`src/rtl/axis_pkt_rx_fifo.sv`:
```
// AXI-Stream receive endpoint with a store-and-forward packet FIFO.
// Beats are released on a first-word-fall-through read port only after the
// whole packet they belong to has been buffered. Packets longer than MAX_LEN
// are cut at MAX_LEN beats (last beat forced), the rest is dropped, and a
// sticky error flag is raised.
module axis_pkt_rx_fifo #(
   parameter int unsigned DATA_W  = 8,
   parameter int unsigned DEPTH   = 16,
   parameter int unsigned MAX_LEN = 4
) (
   input  logic                         clk,
   input  logic                         rst,
   input  logic                         s_axis_tvalid,
   output logic                         s_axis_tready,
   input  logic [DATA_W-1:0]            s_axis_tdata,
   input  logic                         s_axis_tlast,
   input  logic                         rd_en,
   output logic                         rd_valid,
   output logic [DATA_W-1:0]            rd_data,
   output logic                         rd_last,
   output logic [$clog2(DEPTH+1)-1:0]   pkt_avail,
   output logic [$clog2(DEPTH+1)-1:0]   fifo_level,
   output logic                         len_err,
   input  logic                         err_clr
);

   localparam int unsigned AW = $clog2(DEPTH);
   localparam int unsigned CW = $clog2(DEPTH + 1);
   localparam logic [CW-1:0] LastCnt = CW'(MAX_LEN - 1);
   localparam logic [CW-1:0] FullLvl = CW'(DEPTH);

   typedef enum logic [0:0] {StRecv, StDiscard} state_e;

   state_e          state_q, state_d;
   logic [AW-1:0]   wr_ptr_q, wr_ptr_d;
   logic [AW-1:0]   rd_ptr_q, rd_ptr_d;
   logic [CW-1:0]   level_q, level_d;
   logic [CW-1:0]   pkt_q, pkt_d;
   logic [CW-1:0]   beat_cnt_q, beat_cnt_d;
   logic            len_err_q, len_err_d;

   // Each entry holds {last, data}; validity comes only from the pointers.
   logic [DATA_W:0] mem_q [DEPTH];

   logic            full;
   logic            tready;
   logic            accept;
   logic            wr_en;
   logic            wr_last;
   logic            over_len;
   logic            pkt_valid;
   logic            pop;
   logic [DATA_W:0] head;
   logic            head_last;
   logic            pkt_inc;
   logic            pkt_dec;

   assign full      = (level_q == FullLvl);
   assign head      = mem_q[rd_ptr_q];
   assign head_last = head[DATA_W];
   assign pkt_valid = (pkt_q != '0);
   // Complete packets always sit at the head, so any counted packet makes the head poppable.
   assign pop       = rd_en && pkt_valid && !rst;
   assign accept    = s_axis_tvalid && tready;
   assign pkt_inc   = wr_en && wr_last;
   assign pkt_dec   = pop && head_last;

   // Ready depends only on registered state: no combinational path from rd_en.
   always_comb begin
      tready = (state_q == StDiscard) || !full;
      if (rst) begin
         tready = 1'b0;
      end
   end

   // Receive FSM: decides whether an accepted beat is stored, and its last flag.
   always_comb begin
      state_d    = state_q;
      beat_cnt_d = beat_cnt_q;
      wr_en      = 1'b0;
      wr_last    = 1'b0;
      over_len   = 1'b0;
      case (state_q)
         StRecv: begin
            if (accept) begin
               wr_en = 1'b1;
               if (s_axis_tlast) begin
                  wr_last    = 1'b1;
                  beat_cnt_d = '0;
               end else if (beat_cnt_q == LastCnt) begin
                  // Over-long packet: close it here and drop the tail.
                  wr_last    = 1'b1;
                  over_len   = 1'b1;
                  beat_cnt_d = '0;
                  state_d    = StDiscard;
               end else begin
                  beat_cnt_d = beat_cnt_q + CW'(1);
               end
            end
         end
         StDiscard: begin
            if (accept && s_axis_tlast) begin
               state_d = StRecv;
            end
         end
         default: begin
            state_d = StRecv;
         end
      endcase
   end

   // Pointer, level and packet-count bookkeeping.
   always_comb begin
      wr_ptr_d = wr_ptr_q;
      rd_ptr_d = rd_ptr_q;
      level_d  = level_q;
      pkt_d    = pkt_q;
      if (wr_en) begin
         wr_ptr_d = wr_ptr_q + AW'(1);
      end
      if (pop) begin
         rd_ptr_d = rd_ptr_q + AW'(1);
      end
      case ({wr_en, pop})
         2'b10:   level_d = level_q + CW'(1);
         2'b01:   level_d = level_q - CW'(1);
         default: level_d = level_q;
      endcase
      case ({pkt_inc, pkt_dec})
         2'b10:   pkt_d = pkt_q + CW'(1);
         2'b01:   pkt_d = pkt_q - CW'(1);
         default: pkt_d = pkt_q;
      endcase
   end

   // Sticky length error: a new over-length event beats a simultaneous clear.
   always_comb begin
      len_err_d = len_err_q;
      if (over_len) begin
         len_err_d = 1'b1;
      end else if (err_clr) begin
         len_err_d = 1'b0;
      end
   end

   // State registers with asynchronous reset.
   always_ff @(posedge clk or posedge rst) begin
      if (rst) begin
         state_q    <= StRecv;
         wr_ptr_q   <= '0;
         rd_ptr_q   <= '0;
         level_q    <= '0;
         pkt_q      <= '0;
         beat_cnt_q <= '0;
         len_err_q  <= 1'b0;
      end else begin
         state_q    <= state_d;
         wr_ptr_q   <= wr_ptr_d;
         rd_ptr_q   <= rd_ptr_d;
         level_q    <= level_d;
         pkt_q      <= pkt_d;
         beat_cnt_q <= beat_cnt_d;
         len_err_q  <= len_err_d;
      end
   end

   // Storage array write port; no reset needed.
   always_ff @(posedge clk) begin
      if (wr_en) begin
         mem_q[wr_ptr_q] <= {wr_last, s_axis_tdata};
      end
   end

   // Read port and status outputs; head data is masked when nothing is releasable.
   always_comb begin
      s_axis_tready = tready;
      rd_valid      = pkt_valid && !rst;
      rd_data       = '0;
      rd_last       = 1'b0;
      if (rd_valid) begin
         rd_data = head[DATA_W-1:0];
         rd_last = head_last;
      end
      pkt_avail  = pkt_q;
      fifo_level = level_q;
      len_err    = len_err_q;
   end

   // Structural invariants of the bookkeeping.
   a_level_bound : assert property (@(posedge clk) disable iff (rst) level_q <= FullLvl);
   a_pkt_le_level : assert property (@(posedge clk) disable iff (rst) pkt_q <= level_q);
   a_no_write_full : assert property (@(posedge clk) disable iff (rst) !(wr_en && full));

endmodule
```
`config.mk`:
```
export PLATFORM = asap7
export DESIGN_NAME = axis_pkt_rx_fifo
export DESIGN_NICKNAME = d
export VERILOG_FILES = /design/src/rtl/axis_pkt_rx_fifo.sv
export SDC_FILE = /design/constraint.sdc
export NUM_CORES = 1
export LEC_CHECK = 0
export ABC_AREA = 1
export ABC_CLOCK_PERIOD_IN_PS = 660
export CAP_MARGIN = 20
export CORE_MARGIN = 1
export CORE_UTILIZATION = 60
export CORNER = BC
export DETAILED_ROUTE_END_ITERATION = 10
export DONT_BUFFER_PORTS = 1
export HOLD_SLACK_MARGIN = 6.0
export PLACE_DENSITY_LB_ADDON = 0.12
export SYNTH_ARGS = -nofsm -noshare
export SYNTH_HDL_FRONTEND = slang
export SYNTH_SLANG_ARGS = --single-unit
```
`constraint.sdc`:
```
# times in ps, capacitances in fF
create_clock -name clk -period 660 [get_ports clk]
set_input_delay 33 -clock clk [delete_from_list [all_inputs] [get_ports clk]]
set_output_delay 33 -clock clk [all_outputs]
set_load 1 [all_outputs]
```
`asap7_excerpts/config.mk`:
```
# Excerpt of asap7/config.mk
# A value set with ?= is a default, which the design's own settings replace.
export DONT_USE_CELLS          = *x1p*_ASAP7* *xp*_ASAP7*
export DONT_USE_CELLS          += SDF* ICG*
export IO_PLACER_H             ?= M4
export IO_PLACER_V             ?= M5
export MIN_ROUTING_LAYER       ?= M2
export MIN_CLK_ROUTING_LAYER   ?= M4
export MAX_ROUTING_LAYER       ?= M7
```
`asap7_excerpts/tech.lef`:
```
# Excerpt of asap7/lef/asap7_tech_1x_201209.lef
LAYER M2
  TYPE ROUTING ;
  DIRECTION HORIZONTAL ;
  WIDTH 0.018 ;
  PITCH 0.045 0.036 ;
END M2
LAYER M3
  TYPE ROUTING ;
  DIRECTION VERTICAL ;
  PITCH 0.036 ;
  WIDTH 0.018 ;
END M3
LAYER M4
  TYPE ROUTING ;
  DIRECTION HORIZONTAL ;
  PITCH 0.048 ;
  WIDTH 0.024 ;
END M4
LAYER M5
  TYPE ROUTING ;
  DIRECTION VERTICAL ;
  PITCH 0.048 ;
  WIDTH 0.024 ;
END M5
LAYER M6
  TYPE ROUTING ;
  DIRECTION HORIZONTAL ;
  PITCH 0.064 ;
  WIDTH 0.032 ;
END M6
LAYER M7
  TYPE ROUTING ;
  DIRECTION VERTICAL ;
  PITCH 0.064 ;
  WIDTH 0.032 ;
  TYPE ROUTING ;
  DIRECTION VERTICAL ;
END M7
# Excerpt of asap7/lef/asap7sc7p5t_28_R_1x_220121a.lef
SITE asap7sc7p5t
  CLASS CORE ;
  SIZE 0.054 BY 0.270 ;
END asap7sc7p5t
```
`asap7_excerpts/setRC.tcl`:
```
# Excerpt of asap7/setRC.tcl
# kohm/um and fF/um, for estimates until the routed wires are extracted.
set_layer_rc -layer M2 -resistance 4.62311E-02 -capacitance 1.84542E-01
set_layer_rc -layer M3 -resistance 3.63251E-02 -capacitance 1.53955E-01
set_layer_rc -layer M4 -resistance 2.03083E-02 -capacitance 1.89434E-01
set_layer_rc -layer M5 -resistance 1.93005E-02 -capacitance 1.71593E-01
set_layer_rc -layer M6 -resistance 1.18619E-02 -capacitance 1.76146E-01
set_layer_rc -layer M7 -resistance 1.25311E-02 -capacitance 1.47030E-01
set_wire_rc -signal -resistance 3.23151E-02 -capacitance 1.73323E-01
set_wire_rc -clock -resistance 5.13971E-02 -capacitance 1.44549E-01
```
`asap7_excerpts/cells.lib`:
```
/* Parts of the Liberty data used for synthesis and timing (excerpt, values as in the source). It
   holds, for a selection of cell families, the type with the most instances after synthesis of the
   first run. Some cells of the worst setup path after synthesis of the first run are included. Some
   of that path's arcs have their delay table, in full. Where several tables fit an arc's edges, the
   slowest sets its delay; tables that set no delay on this path are left out. All files have the
   units and conditions of the first. Everything else is left out. */
/* asap7/lib/NLDM/asap7sc7p5t_AO_RVT_FF_nldm_211120.lib.gz */
library (asap7sc7p5t_AO_RVT_FF_nldm_211120) {
  delay_model : table_lookup;
  capacitive_load_unit (1,ff);
  leakage_power_unit : "1pW";
  time_unit : "1ps";
  voltage_unit : "1V";
  input_threshold_pct_fall : 50;
  input_threshold_pct_rise : 50;
  nom_temperature : 0;
  nom_voltage : 0.77;
  output_threshold_pct_fall : 50;
  output_threshold_pct_rise : 50;
  slew_lower_threshold_pct_fall : 10;
  slew_lower_threshold_pct_rise : 10;
  slew_upper_threshold_pct_fall : 90;
  slew_upper_threshold_pct_rise : 90;
  operating_conditions (PVT_0P77V_0C) {
    process : 1;
    temperature : 0;
    voltage : 0.77;
  }
  cell (AO21x1_ASAP7_75t_R) {
    area : 0.08748;
    leakage_power () {
      value : 82.0151;
    }
    pin (Y) {
      direction : output;
      function : "(A1 * A2) + (B)";
    }
    pin (A1) {
      direction : input;
      capacitance : 0.620008;
    }
    pin (A2) {
      direction : input;
      capacitance : 0.634173;
    }
    pin (B) {
      direction : input;
      capacitance : 0.634463;
    }
  }
}
/* asap7/lib/NLDM/asap7sc7p5t_INVBUF_RVT_FF_nldm_220122.lib.gz */
library (asap7sc7p5t_INVBUF_RVT_FF_nldm_211120) {
  cell (INVx1_ASAP7_75t_R) {
    area : 0.04374;
    leakage_power () {
      value : 32.6162;
    }
    pin (Y) {
      direction : output;
      function : "!A";
    }
    pin (A) {
      direction : input;
      capacitance : 0.683716;
    }
  }
}
/* asap7/lib/NLDM/asap7sc7p5t_OA_RVT_FF_nldm_211120.lib.gz */
library (asap7sc7p5t_OA_RVT_FF_nldm_211120) {
  lu_table_template (delay_template_7x7_x1) {
    variable_1 : input_net_transition;
    variable_2 : total_output_net_capacitance;
  }
  cell (OAI21x1_ASAP7_75t_R) {
    area : 0.11664;
    pin (Y) {
      direction : output;
      function : "(!A1 * !A2) + (!B)";
      timing () {
        related_pin : "A1";
        timing_sense : negative_unate;
        timing_type : combinational;
        cell_rise (delay_template_7x7_x1) {
          index_1 ("5, 10, 20, 40, 80, 160, 320");
          index_2 ("0.72, 1.44, 2.88, 5.76, 11.52, 23.04, 46.08");
          values ( \
            "7.6241, 9.54004, 13.247, 20.5936, 35.1885, 64.3767, 122.719", \
            "9.12952, 11.0154, 14.7337, 22.0504, 36.7651, 65.9289, 124.215", \
            "11.6419, 13.9745, 17.9575, 25.3339, 39.8842, 68.9281, 127.262", \
            "15.0582, 18.0923, 23.2044, 31.831, 46.4458, 75.3441, 133.735", \
            "19.9028, 23.8258, 30.5066, 41.588, 58.9753, 88.3953, 146.111", \
            "27.3357, 32.2726, 40.6349, 55.1452, 78.124, 113.971, 172.629", \
            "39.0794, 45.3435, 56.0742, 74.0835, 104.022, 150.002, 223.298" \
          );
        }
      }
    }
    pin (A1) {
      direction : input;
      capacitance : 1.23921;
    }
    pin (A2) {
      direction : input;
      capacitance : 1.07892;
    }
    pin (B) {
      direction : input;
      capacitance : 1.37889;
    }
  }
}
/* asap7/lib/NLDM/asap7sc7p5t_SIMPLE_RVT_FF_nldm_211120.lib.gz */
library (asap7sc7p5t_SIMPLE_RVT_FF_nldm_250407) {
  lu_table_template (delay_template_7x7) {
    variable_1 : input_net_transition;
    variable_2 : total_output_net_capacitance;
  }
  cell (FAx1_ASAP7_75t_R) {
    area : 0.20412;
    pin (CON) {
      direction : output;
      function : "(!A * !B) + (!A * !CI) + (!B * !CI)";
      timing () {
        related_pin : "CI";
        timing_sense : negative_unate;
        timing_type : combinational;
        when : "(!A * B)";
        cell_rise (delay_template_7x7) {
          index_1 ("5, 10, 20, 40, 80, 160, 320");
          index_2 ("0.72, 1.44, 2.88, 5.76, 11.52, 23.04, 46.08");
          values ( \
            "13.4748, 17.357, 24.9282, 39.8634, 69.5852, 128.93, 247.564", \
            "14.9002, 18.8075, 26.4331, 41.4159, 71.1427, 130.533, 249.192", \
            "17.9819, 21.8717, 29.5052, 44.5427, 74.3594, 133.754, 252.422", \
            "23.0376, 27.7676, 35.8551, 50.8996, 80.7694, 140.195, 258.893", \
            "29.8491, 36.0523, 46.5197, 63.7903, 93.7402, 153.196, 271.911", \
            "39.5308, 47.439, 60.9668, 83.2717, 119.301, 179.353, 298.026", \
            "53.6574, 63.7387, 81.1901, 110.409, 157.159, 230.078, 350.627" \
          );
        }
      }
    }
    pin (SN) {
      direction : output;
      function : "(A * B * !CI) + (A * !B * CI) + (!A * B * CI) + (!A * !B * !CI)";
    }
    pin (A) {
      direction : input;
      capacitance : 2.04328;
    }
    pin (B) {
      direction : input;
      capacitance : 2.24198;
    }
    pin (CI) {
      direction : input;
      capacitance : 1.65129;
    }
  }
  cell (NAND2x1_ASAP7_75t_R) {
    area : 0.08748;
    cell_leakage_power : 73.0228;
    leakage_power () {
      value : 73.0228;
    }
    pin (Y) {
      direction : output;
      function : "(!A) + (!B)";
    }
    pin (A) {
      direction : input;
      capacitance : 1.07898;
    }
    pin (B) {
      direction : input;
      capacitance : 1.08055;
    }
  }
  cell (NOR2x1_ASAP7_75t_R) {
    area : 0.08748;
    cell_leakage_power : 45.8729;
    leakage_power () {
      value : 45.8729;
    }
    pin (Y) {
      direction : output;
      function : "(!A * !B)";
      timing () {
        related_pin : "B";
        timing_sense : negative_unate;
        timing_type : combinational;
        cell_fall (delay_template_7x7) {
          index_1 ("5, 10, 20, 40, 80, 160, 320");
          index_2 ("0.72, 1.44, 2.88, 5.76, 11.52, 23.04, 46.08");
          values ( \
            "5.76459, 7.58798, 11.061, 17.8188, 31.1867, 57.8425, 111.108", \
            "7.09374, 9.07232, 12.5792, 19.3799, 32.7821, 59.4597, 112.744", \
            "8.81029, 11.4265, 15.6103, 22.5113, 35.9617, 62.696, 115.993", \
            "11.1162, 14.5169, 20.0074, 28.5541, 42.3803, 69.1332, 122.453", \
            "14.1667, 18.6409, 25.8586, 37.1815, 54.4579, 82.1005, 135.469", \
            "18.2503, 24.149, 33.5791, 48.4299, 71.3225, 106.142, 161.47", \
            "23.5388, 31.4111, 43.8414, 63.4648, 93.5587, 139.744, 209.659" \
          );
        }
      }
    }
    pin (A) {
      direction : input;
      capacitance : 1.08944;
    }
    pin (B) {
      direction : input;
      capacitance : 1.10419;
    }
  }
}
/* asap7/lib/NLDM/asap7sc7p5t_SEQ_RVT_FF_nldm_220123.lib */
library (asap7sc7p5t_SEQ_RVT_FF_nldm_220123) {
  cell (DFFHQNx1_ASAP7_75t_R) {
    area : 0.2916;
    leakage_power () {
      value : 150.698;
    }
    pin (QN) {
      direction : output;
      function : "IQN";
    }
    pin (CLK) {
      direction : input;
      capacitance : 0.52201;
    }
    pin (D) {
      direction : input;
      capacitance : 0.62135;
    }
    ff (IQN,IQNN) {
      clocked_on : "CLK";
      next_state : "!D";
    }
  }
}
```
# --- The excerpt's cells in the synthesized netlist of the first run ---
synth_cells_by_type:
  columns: ["lib_cell", "n", "area_um2"]
  rows:
  - ["NAND2x1", 215, 18.808]
  - ["DFFHQNx1", 144, 41.990]
  - ["AO21x1", 124, 10.848]
  - ["INVx1", 105, 4.593]
  - ["NOR2x1", 104, 9.098]
  - ["OAI21x1", 67, 7.815]
  - ["FAx1", 4, 0.816]
  - ["other types (23)", 299, 40.285]
  - ["total", 1062, 134.253]

# --- Slew, load and delay along the worst setup path after synthesis of the first run ---
# OpenSTA, ideal clock, no wires.
synth_launch:
  path_kind: "register to register"
  launch_clk_at_ps: 0.0
synth_arcs:
  columns: ["lib_cell", "pins", "edge_in_out", "input_transition_ps", "output_load_fF", "cell_delay_ps", "out_arrival_ps"]
  rows:
  - ["DFFASRHQNx1", "CLK->QN", "rise->fall", 0.0, 0.69, 34.8, 34.8]
  - ["BUFx3", "A->Y", "fall->fall", 14.2, 5.14, 18.8, 53.7]
  - ["INVx1", "A->Y", "fall->rise", 11.9, 5.11, 19.1, 72.8]
  - ["BUFx3", "A->Y", "rise->rise", 32.3, 8.55, 25.2, 98.0]
  - ["NOR2x1", "B->Y", "rise->fall", 20.6, 1.08, 10.2, 108.2]
  - ["OAI21x1", "A2->Y", "fall->rise", 13.3, 1.22, 10.8, 119.0]
  - ["AOI21x1", "A1->Y", "rise->fall", 15.5, 1.22, 10.0, 129.1]
  - ["OAI21x1", "A1->Y", "fall->rise", 13.8, 1.09, 11.1, 140.2]
  - ["AOI21x1", "A2->Y", "rise->fall", 13.9, 6.01, 18.5, 158.7]
  - ["NAND2x1", "B->Y", "fall->rise", 33.6, 1.79, 17.0, 175.7]
  - ["INVx1", "A->Y", "rise->fall", 19.7, 3.89, 16.7, 192.4]
  - ["FAx1", "CI->CON", "fall->rise", 22.7, 1.33, 22.0, 214.4]
  - ["INVx1", "A->Y", "rise->fall", 33.2, 2.28, 15.1, 229.5]
  - ["FAx1", "CI->CON", "fall->rise", 18.7, 2.06, 24.8, 254.2]
  - ["INVx1", "A->Y", "rise->fall", 40.6, 1.38, 12.8, 267.0]
  - ["OAI21x1", "B->Y", "fall->rise", 15.8, 1.08, 7.6, 274.6]
  - ["NAND2x1", "A->Y", "rise->fall", 18.3, 1.00, 8.2, 282.7]
  - ["XOR2x2", "A->Y", "fall->rise", 9.9, 0.62, 23.4, 306.2]
synth_path_end:
  t_arrival_ps: 306.2
  t_required_ps: 645.3
  slack_ps: 339.2

==> metrics, run 1 <==
CP cell instances=BUFx3, INVx1, NOR2x1, BUFx3, INVx1, OA21x2, OA21x2, AO21x1, AO21x1, AOI21x1; CTS buffer count=17; die area=around 290 sq um; Fin Hold WS=around 5.7 ps; Mapped Cells=1,062; Row Count=55; first-pass GRT wire length=roughly 4000 um; starting DRC count in detailed routing=around 160; Seq pwr share=0.373; GRT Util Overall=0.108; setup tns final=0 ps; Die Wd=around 17 um; vias in the first global route=about 7,500; setup bufs post-CTS=0; Post-Syn Area per Cell=0.126 sq um; wire per inst=around 2.1 um; via/cell ratio=between 7 and 8; HP Class=input port to flip-flop; Resize count post-CTS=0; area delta synth->final=5.28%; Setup Viol. Count Final=0; final core occ=0.639; Antenna Nets Post-Route=0; Synthesis Warnings=1; Clock Path Buffers=2; VDD IR max=~3800 uV; crit-path max FO=51; Yosys top cell by area=DFFHQNx1; fmax=about 2.1 GHz; pwr dens=approximately 16,000 nW/um^2; fill count=between 1,000 and 1,500; Tmin final=between 400 and 500 ps; routability cong.=~0.55; max incr delay on CP=103 ps; most frequent cells in the layout=NAND2x1 (215), DFFHQNx1 (144), AO21x1 (124); Pint=1430 uW; crit path capture type=output pin; post-layout instance area=between 100 and 150 sq um; Final HPWL DP=about 1700 um; CP max stage cell=INVx1; DRC viols=0; sw frac=0.373; Critical Path Start=rd_ptr_q[0]; TritonCTS clock tree=done; P_leak=between 0.08 and 0.09 uW; Final Slew Violations=0; layout cell share with drive strength beyond 1=0.185; Die Span Y=17.0 um; Crit path required time=approximately 630 ps; Worst Tran Pin Value=about 170 ps; Seq cells post-synth=between 150 and 200; clk root buf=BUFx4; CTS sink count=between 150 and 200; Skew-Pair Late Insertion Delay=62 ps; First-pass DRT Iterations=4; Comb pwr share=0.447; Final Hold Viols=0; # port buffers=0; placed standard-cell area=133 sq um; post-synthesis cell type count=30; antenna cells=0; clk slew on worst S/H paths=between 15 and 20 ps; largest net degree at the start of global routing=52; Clock Skew=around 3.6 ps; vias=between 8,000 and 9,000; commonest non-fill, non-tap cell in the layout=NAND2x1; share of power burned in the clock network=0.180; Core ar.=roughly 220 sq um; Worst setup SP type=flip-flop; H-tree depth=4; post-cts hold buffer count=20; outcome=complete, no violations; # nets final=around 1,100; RSZ-0062 raised after global routing=no; routed wire length=roughly 2500 um; top-area cell type share of the netlist area=0.313; reg-to-reg critical path startpoint=rd_ptr_q[0]; DR WL M4=roughly 190 um; critical path arrival=453 ps; Register Area=51.5 sq um; synth top area cells=DFFHQNx1 (31%), NAND2x1 (14%), AO21x1 (8.1%); Remaining Overflow, GRT=0; WS Path Type=flip-flop to output pin; Initial Util=0.607; multi-input logic area=slightly above 70 sq um; Psw=about 850 uW; Cell Area, Synth=134 sq um; post-synthesis sequential area ratio=0.383; Max-Cap Viols=0; hold_sp=s_axis_tdata[5]; routed wl M3=between 1000 and 1500 um; Rel. slew slack=0.455; I/O Pins=36; period utilization=0.736; length of routed wiring on M2=a little over 1000 um
-- synthesized netlist by cell type --
cell type / number
NAND2x1: 215
DFFHQNx1: 144
AO21x1: 124
INVx1: 105
NOR2x1: 104
OAI21x1: 67
AND2x2: 44
BUFx2: 42
OA21x2: 31
AOI21x1: 29
DFFASRHQNx1: 25
NOR2x2: 21
NAND2x2: 16
AO221x1: 15
XOR2x2: 15
BUFx3: 13
OA211x2: 12
AND3x1: 10
NAND3x1: 5
BUFx12f: 4
BUFx6f: 4
FAx1: 4
OR4x1: 4
AND4x1: 2
NOR3x1: 2
AND2x4: 1
INVx4: 1
OA22x2: 1
TIEHIx1: 1
XNOR2x2: 1
-- final cells by class --
class | count | share of cell area
clock buffers | 24 | 0.0392
inverters | 106 | 0.0331
multi-input cells | 723 | 0.511
tie cells | 25 | 0.00774
clock inverters | 7 | 0.00815
repair buffers | 26 | 0.0139
flip-flops and latches | 169 | 0.364
well taps | 110 | 0.0227
-- critical path: cells and delay by family, from the launching register on --
kind	cells	cell delay, ps
compound gates	5	84
buf+inv	4	234
flops	1	39
simple gates	1	19
-- final timing paths --
| path | endpoint | slack (ps) | cells after the start |
|---|---|---|---|
| setup / recovery | rd_data[5] | 174 | 10 |
| hold / removal | mem_q[11][5] | 6 | 3 |
| setup reg to reg | pkt_avail[3] | 195 | 16 |
| hold reg to reg | mem_q[7][1] | 35 | 1 |
| max in group asynchronous | beat_cnt_q[3] | 617 | 2 |
| min in group asynchronous | fifo_level[4] | 12 | 2 |
-- metrics by stage --
stage	instances	setup WS, ps	power [uW]
2_1_floorplan	1086	339	1790
3_3_place_gp	1138	210	1860
3_5_place_dp	1138	203	1870
4_1_cts	1189	178	2280
5_1_grt	1190	160	2340
6_report	1190	174	2270
-- per-layer routing --
layer	GRT usage	share of wire	vias to the layer above
M1	-	-	3356
M2	0.272	0.42	4554
M3	0.216	0.49	399
M4	0.0184	0.078	53
M5	0.0212	0.019	0
M6	0	0	0
M7	0	0	-
-- cells by family after synthesis --
| kind of cell | synth area share |
|---|---|
| AND/OR/NAND/NOR | 0.297 |
| AO/OA/AOI/OAI | 0.216 |
| buffers and inverters | 0.0783 |
| flip-flops | 0.383 |
| XOR/XNOR | 0.0191 |
| adder cells (fa/ha/maj) | 0.00608 |
| other | 0.000326 |
-- power groups by stage --
stage	Combinational (uW)	Sequential (uW)	Clock (uW)
2_1_floorplan	965	826	0
3_3_place_gp	998	861	0
3_5_place_dp	1000	862	0
4_1_cts	1020	849	411
5_1_grt	1060	860	422
6_report	1020	848	409
-- sequential cells by signal, indices dropped and copies added (netlist names) --
name        flops
mem_q         144
rd_ptr_q        4
len_err         1
state_q         1
wr_ptr_q        4
pkt_avail       5
fifo_level      5
beat_cnt_q      5
(Power assumes the default switching activity.)
==> run 2, diff against run 1 <==
- ABC_CLOCK_PERIOD_IN_PS: 660 -> 481
- clock period: 660 -> 481 ps (I/O delays scaled with it)
==> metrics, run 2 (synthesis results as in run 1) <==
Tmin final=roughly 410 ps; Rel. slew slack=0.467; pwr dens=21,600 nW/um^2; first-pass GRT wire length=4040 um; RSZ-0062 raised after global routing=no; # port buffers=0; max reg flops=between 100 and 150; Antenna Nets Post-Route=0; routability cong.=~0.56; post-cts hold buffer count=42; CTS sink count=approximately 170; VDD IR max=6480 uV; fmax=2.45 GHz; largest net degree at the start of global routing=51; GRT Util Overall=0.111; H-tree depth=4; most flop-heavy register=mem_q; First-pass DRT Iterations=4; Core ar.=approximately 220 sq um; Final Slew Violations=0; Final Hold Viols=0; most frequent cells in the layout=NAND2x1 (215), DFFHQNx1 (144), AO21x1 (124); critical path arrival=384 ps; P_leak=approximately 0.085 uW; Worst setup SP type=flip-flop; outcome=complete, no violations; Psw=around 1200 uW; vias in the first global route=slightly below 8,000; via/cell ratio=~7; Seq pwr share=0.376; WS Path Type=flip-flop to output pin; die area=288 sq um; Resize count post-CTS=0; DRC viols=0; clk root buf=BUFx4; Comb pwr share=0.462; Clock Skew=4.62 ps; Max-Cap Viols=0; setup bufs post-CTS=0; vias=approximately 8,500; Initial Util=0.607; wire per inst=2.09 um; layout cell share with drive strength beyond 1=0.204; period utilization=0.849; antenna cells=0; total chip power=3060 uW; Skew-Pair Late Insertion Delay=63 ps; Die Wd=between 15 and 20 um; Final HPWL DP=1670 um; share of power burned in the clock network=0.162; Worst Tran Pin Value=approximately 170 ps; Setup Viol. Count Final=0; crit-path max FO=50; starting DRC count in detailed routing=between 200 and 250; CTS buffer count=17; Remaining Overflow, GRT=0; Die Span Y=between 15 and 20 um; crit path capture type=output pin; Row Count=55; Pint=~1900 uW; clk slew on worst S/H paths=13 ps; sw frac=0.379; I/O Pins=36; Clock Path Buffers=2; HP Class=input port to flip-flop; routed wire length=around 2500 um; # nets final=~1,100; area delta synth->final=5.76%; commonest non-fill, non-tap cell in the layout=NAND2x1; setup tns final=0 ps; TritonCTS clock tree=done; Crit path required time=about 460 ps
run 2: path summary, 6_finish.rpt:
kind | startpoint | to | slack [ps] | cells past startpoint
max | rd_ptr_q[0] | rd_data[5] | 73 | 7
min | s_axis_tdata[7] | mem_q[13][7] | 10 | 4
max reg2reg | rd_ptr_q[1] | pkt_avail[3] | 112 | 15
min reg2reg | mem_q[15][1] | mem_q[15][1] | 35 | 1
max in group asynchronous | rst | beat_cnt_q[4] | 439 | 5
min in group asynchronous | rst | beat_cnt_q[0] | 18 | 5
run 2: power groups by stage:
stage | Clock (uW) | Sequential, uW | Combinational (uW)
4_1_cts | 501 | 1150 | 1420
3_3_place_gp | 0 | 1170 | 1390
2_1_floorplan | 0 | 1130 | 1320
5_1_grt | 515 | 1170 | 1480
6_report | 498 | 1150 | 1410
3_5_place_dp | 0 | 1170 | 1390
run 2: per-layer routing:
metal	GRT usage	wire, um	vias to the layer above
M6	0	0	0
M1	-	-	3407
M7	0	0	-
M2	0.276	1030	4638
M3	0.227	1250	414
M4	0.0228	218	53
M5	0.0168	48	0
run 2: cell type report:
cell class	instances	area, sq um
timing repair buffer	51	3.85
tap	110	3.21
tie	25	1.09
multi-input combinational	723	72.2
fill	1212	79.3
clock inverter	7	0.642
inverter	106	4.68
sequential	169	51.5
clock buffer	25	4.81
run 2: critical path: stages, from the launching register on:
cell and delay [ps]:
DFFASRHQNx1 43, BUFx3 49, NOR2x1 56, INVx1 82, OA211x2 38, NOR2x1 10, OAI21x1 14, AOI21x1 9
run 2: stage by stage:
stage | setup WS (ps) | instances | instance area (sq um) | util | hold slack [ps]
after floorplan | 160 | 1086 | 135 | - | 29.5
after global placement | 122 | 1142 | 133 | 0.603 | 29.1
after detailed placement | 117 | 1142 | 133 | 0.603 | 29.2
after CTS | 79.5 | 1216 | 142 | 0.642 | 9.79
after global routing | 56.9 | 1216 | 142 | 0.642 | 9.21
final | 72.7 | 1216 | 142 | 0.642 | 9.71
==> run 3, diff against run 2 <==
- ABC_CLOCK_PERIOD_IN_PS: 481 -> 410
- clock period: 481 -> 410 ps (I/O delays scaled with it)
==> metrics, run 3 (synthesis results as in run 1) <==
outcome=complete, no violations; routability cong.=0.563; Initial Util=0.607; max reg flops=around 140; die area=around 290 sq um; pwr dens=25,400 nW/um^2; antenna cells=0; first-pass GRT wire length=between 4000 and 5000 um; Row Count=55; wire per inst=about 2.1 um; Core ar.=221 sq um; # port buffers=0; P_leak=0.0855 uW; Die Span Y=17.0 um; total chip power=3630 uW; I/O Pins=36; Rel. slew slack=0.541; routed wire length=between 2000 and 3000 um; Final HPWL DP=around 1700 um; starting DRC count in detailed routing=roughly 210; clk slew on worst S/H paths=approximately 14 ps; Resize count post-CTS=0; Worst Tran Pin Value=147 ps; clk root buf=BUFx4; hold depth=4; Clock Skew=4.06 ps; share of power burned in the clock network=0.168; Worst setup SP type=flip-flop; setup bufs post-CTS=0; period utilization=0.916; largest net degree at the start of global routing=between 50 and 60; WS Path Type=flip-flop to output pin; Clock Path Buffers=2; layout cell share with drive strength beyond 1=0.208; VDD IR max=approximately 8600 uV; RSZ-0062 raised after global routing=no; Crit path required time=around 390 ps; crit-path max FO=29; CTS sink count=roughly 170; length of routed wiring on M2=around 1100 um; DR top layer=M5; crit path capture type=output pin; area delta synth->final=6.49%; setup tns final=0 ps; DRC viols=0; Max-Cap Viols=0; non-filler cells, final=about 1,200; Tmin final=roughly 380 ps; TritonCTS clock tree=done; GRT Util Overall=0.112; Remaining Overflow, GRT=0; most frequent cells in the layout=NAND2x1 (215), DFFHQNx1 (144), AO21x1 (124); FF-to-FF setup slack=between 60 and 70 ps; critical path arrival=355 ps; First-pass DRT Iterations=4; # nets final=about 1,100; Reg2Reg Depth=15; via/cell ratio=7.03; post-cts hold buffer count=41; most flop-heavy register=mem_q; Comb pwr share=0.463; Skew-Pair Late Insertion Delay=63 ps; H-tree depth=4; Pint=about 2200 uW; Seq pwr share=0.369; Die Wd=17.0 um; vias in the first global route=between 7,000 and 8,000; HP Class=input port to flip-flop; total placed cells including tap cells=1,146; Final Slew Violations=0; CTS buffer count=17; Setup Viol. Count Final=0; routed wl M3=about 1300 um; fmax=about 2.7 GHz; Psw=between 1000 and 1500 uW; Final Hold Viols=0; commonest non-fill, non-tap cell in the layout=NAND2x1; Antenna Nets Post-Route=0; vias=about 8,600; DR WL M4=approximately 210 um; sw frac=0.380
==> run 3: cell types whose count changed in the layout (fill, tap and decap cells not counted) <==
| cell | delta |
|---|---|
| BUFx2 | -1 |
| BUFx12 | +1 |
| INVx3 | -2 |
| BUFx6f | +1 |
| INVx6 | +1 |
| INVx5 | +1 |
| CKINVDCx6p67 | +1 |
| BUFx3 | +3 |
==> run 3: worst paths after layout <==
check / startpoint / to
setup / recovery: rd_ptr_q[0] / rd_data[3]
hold / removal: s_axis_tdata[6] / mem_q[10][6]
setup reg to reg: rd_ptr_q[0] / pkt_avail[3]
hold reg to reg: mem_q[15][5] / mem_q[15][5]
max in group asynchronous: rst / rd_ptr_q[2]
min in group asynchronous: rst / beat_cnt_q[1]
==> run 3: cell type report <==
type	count	area (sq um)
tie cells	25	1.09
clock inverters	8	1.06
flip-flops and latches	169	51.5
repair buffers	56	4.33
fillers	1256	78.4
inverters	106	4.68
well taps	110	3.21
clock buffers	24	4.90
multi-input cells	723	72.2
==> run 3: critical path, cell delays in order (launching register included) <==
cell	delay (ps)
DFFASRHQNx1	46
INVx1	47
BUFx3	40
NOR2x1	18
INVx1	43
OA21x2	29
OA21x2	16
AO221x1	25
AOI21x1	12
==> run 3: metal layers <==
layer  up-vias  GRT usage
M7           -          0
M6           0          0
M5           0     0.0201
M4          48     0.0179
M3         374      0.224
M2        4746      0.283
M1        3417          -
==> run 3: power groups by stage <==
stage	sequential (uW)	clock (uW)	combinational, uW
after floorplan	1330	0	1550
after global placement	1360	0	1650
after detailed placement	1360	0	1660
after CTS	1340	610	1680
after global routing	1360	629	1760
final	1340	609	1680
==> run 3: per-stage QoR <==
stage / utilization / cell area, sq um / setup slack (ps) / hold slack (ps)
finish: 0.646 / 143 / 34.3 / 6.67
global route: 0.646 / 143 / 20.3 / 7.08
CTS: 0.645 / 143 / 38.7 / 6.08
detailed placement: 0.605 / 134 / 71.7 / 25.8
global placement: 0.605 / 134 / 76.4 / 25.4
floorplan: - / 135 / 89.2 / 26.0
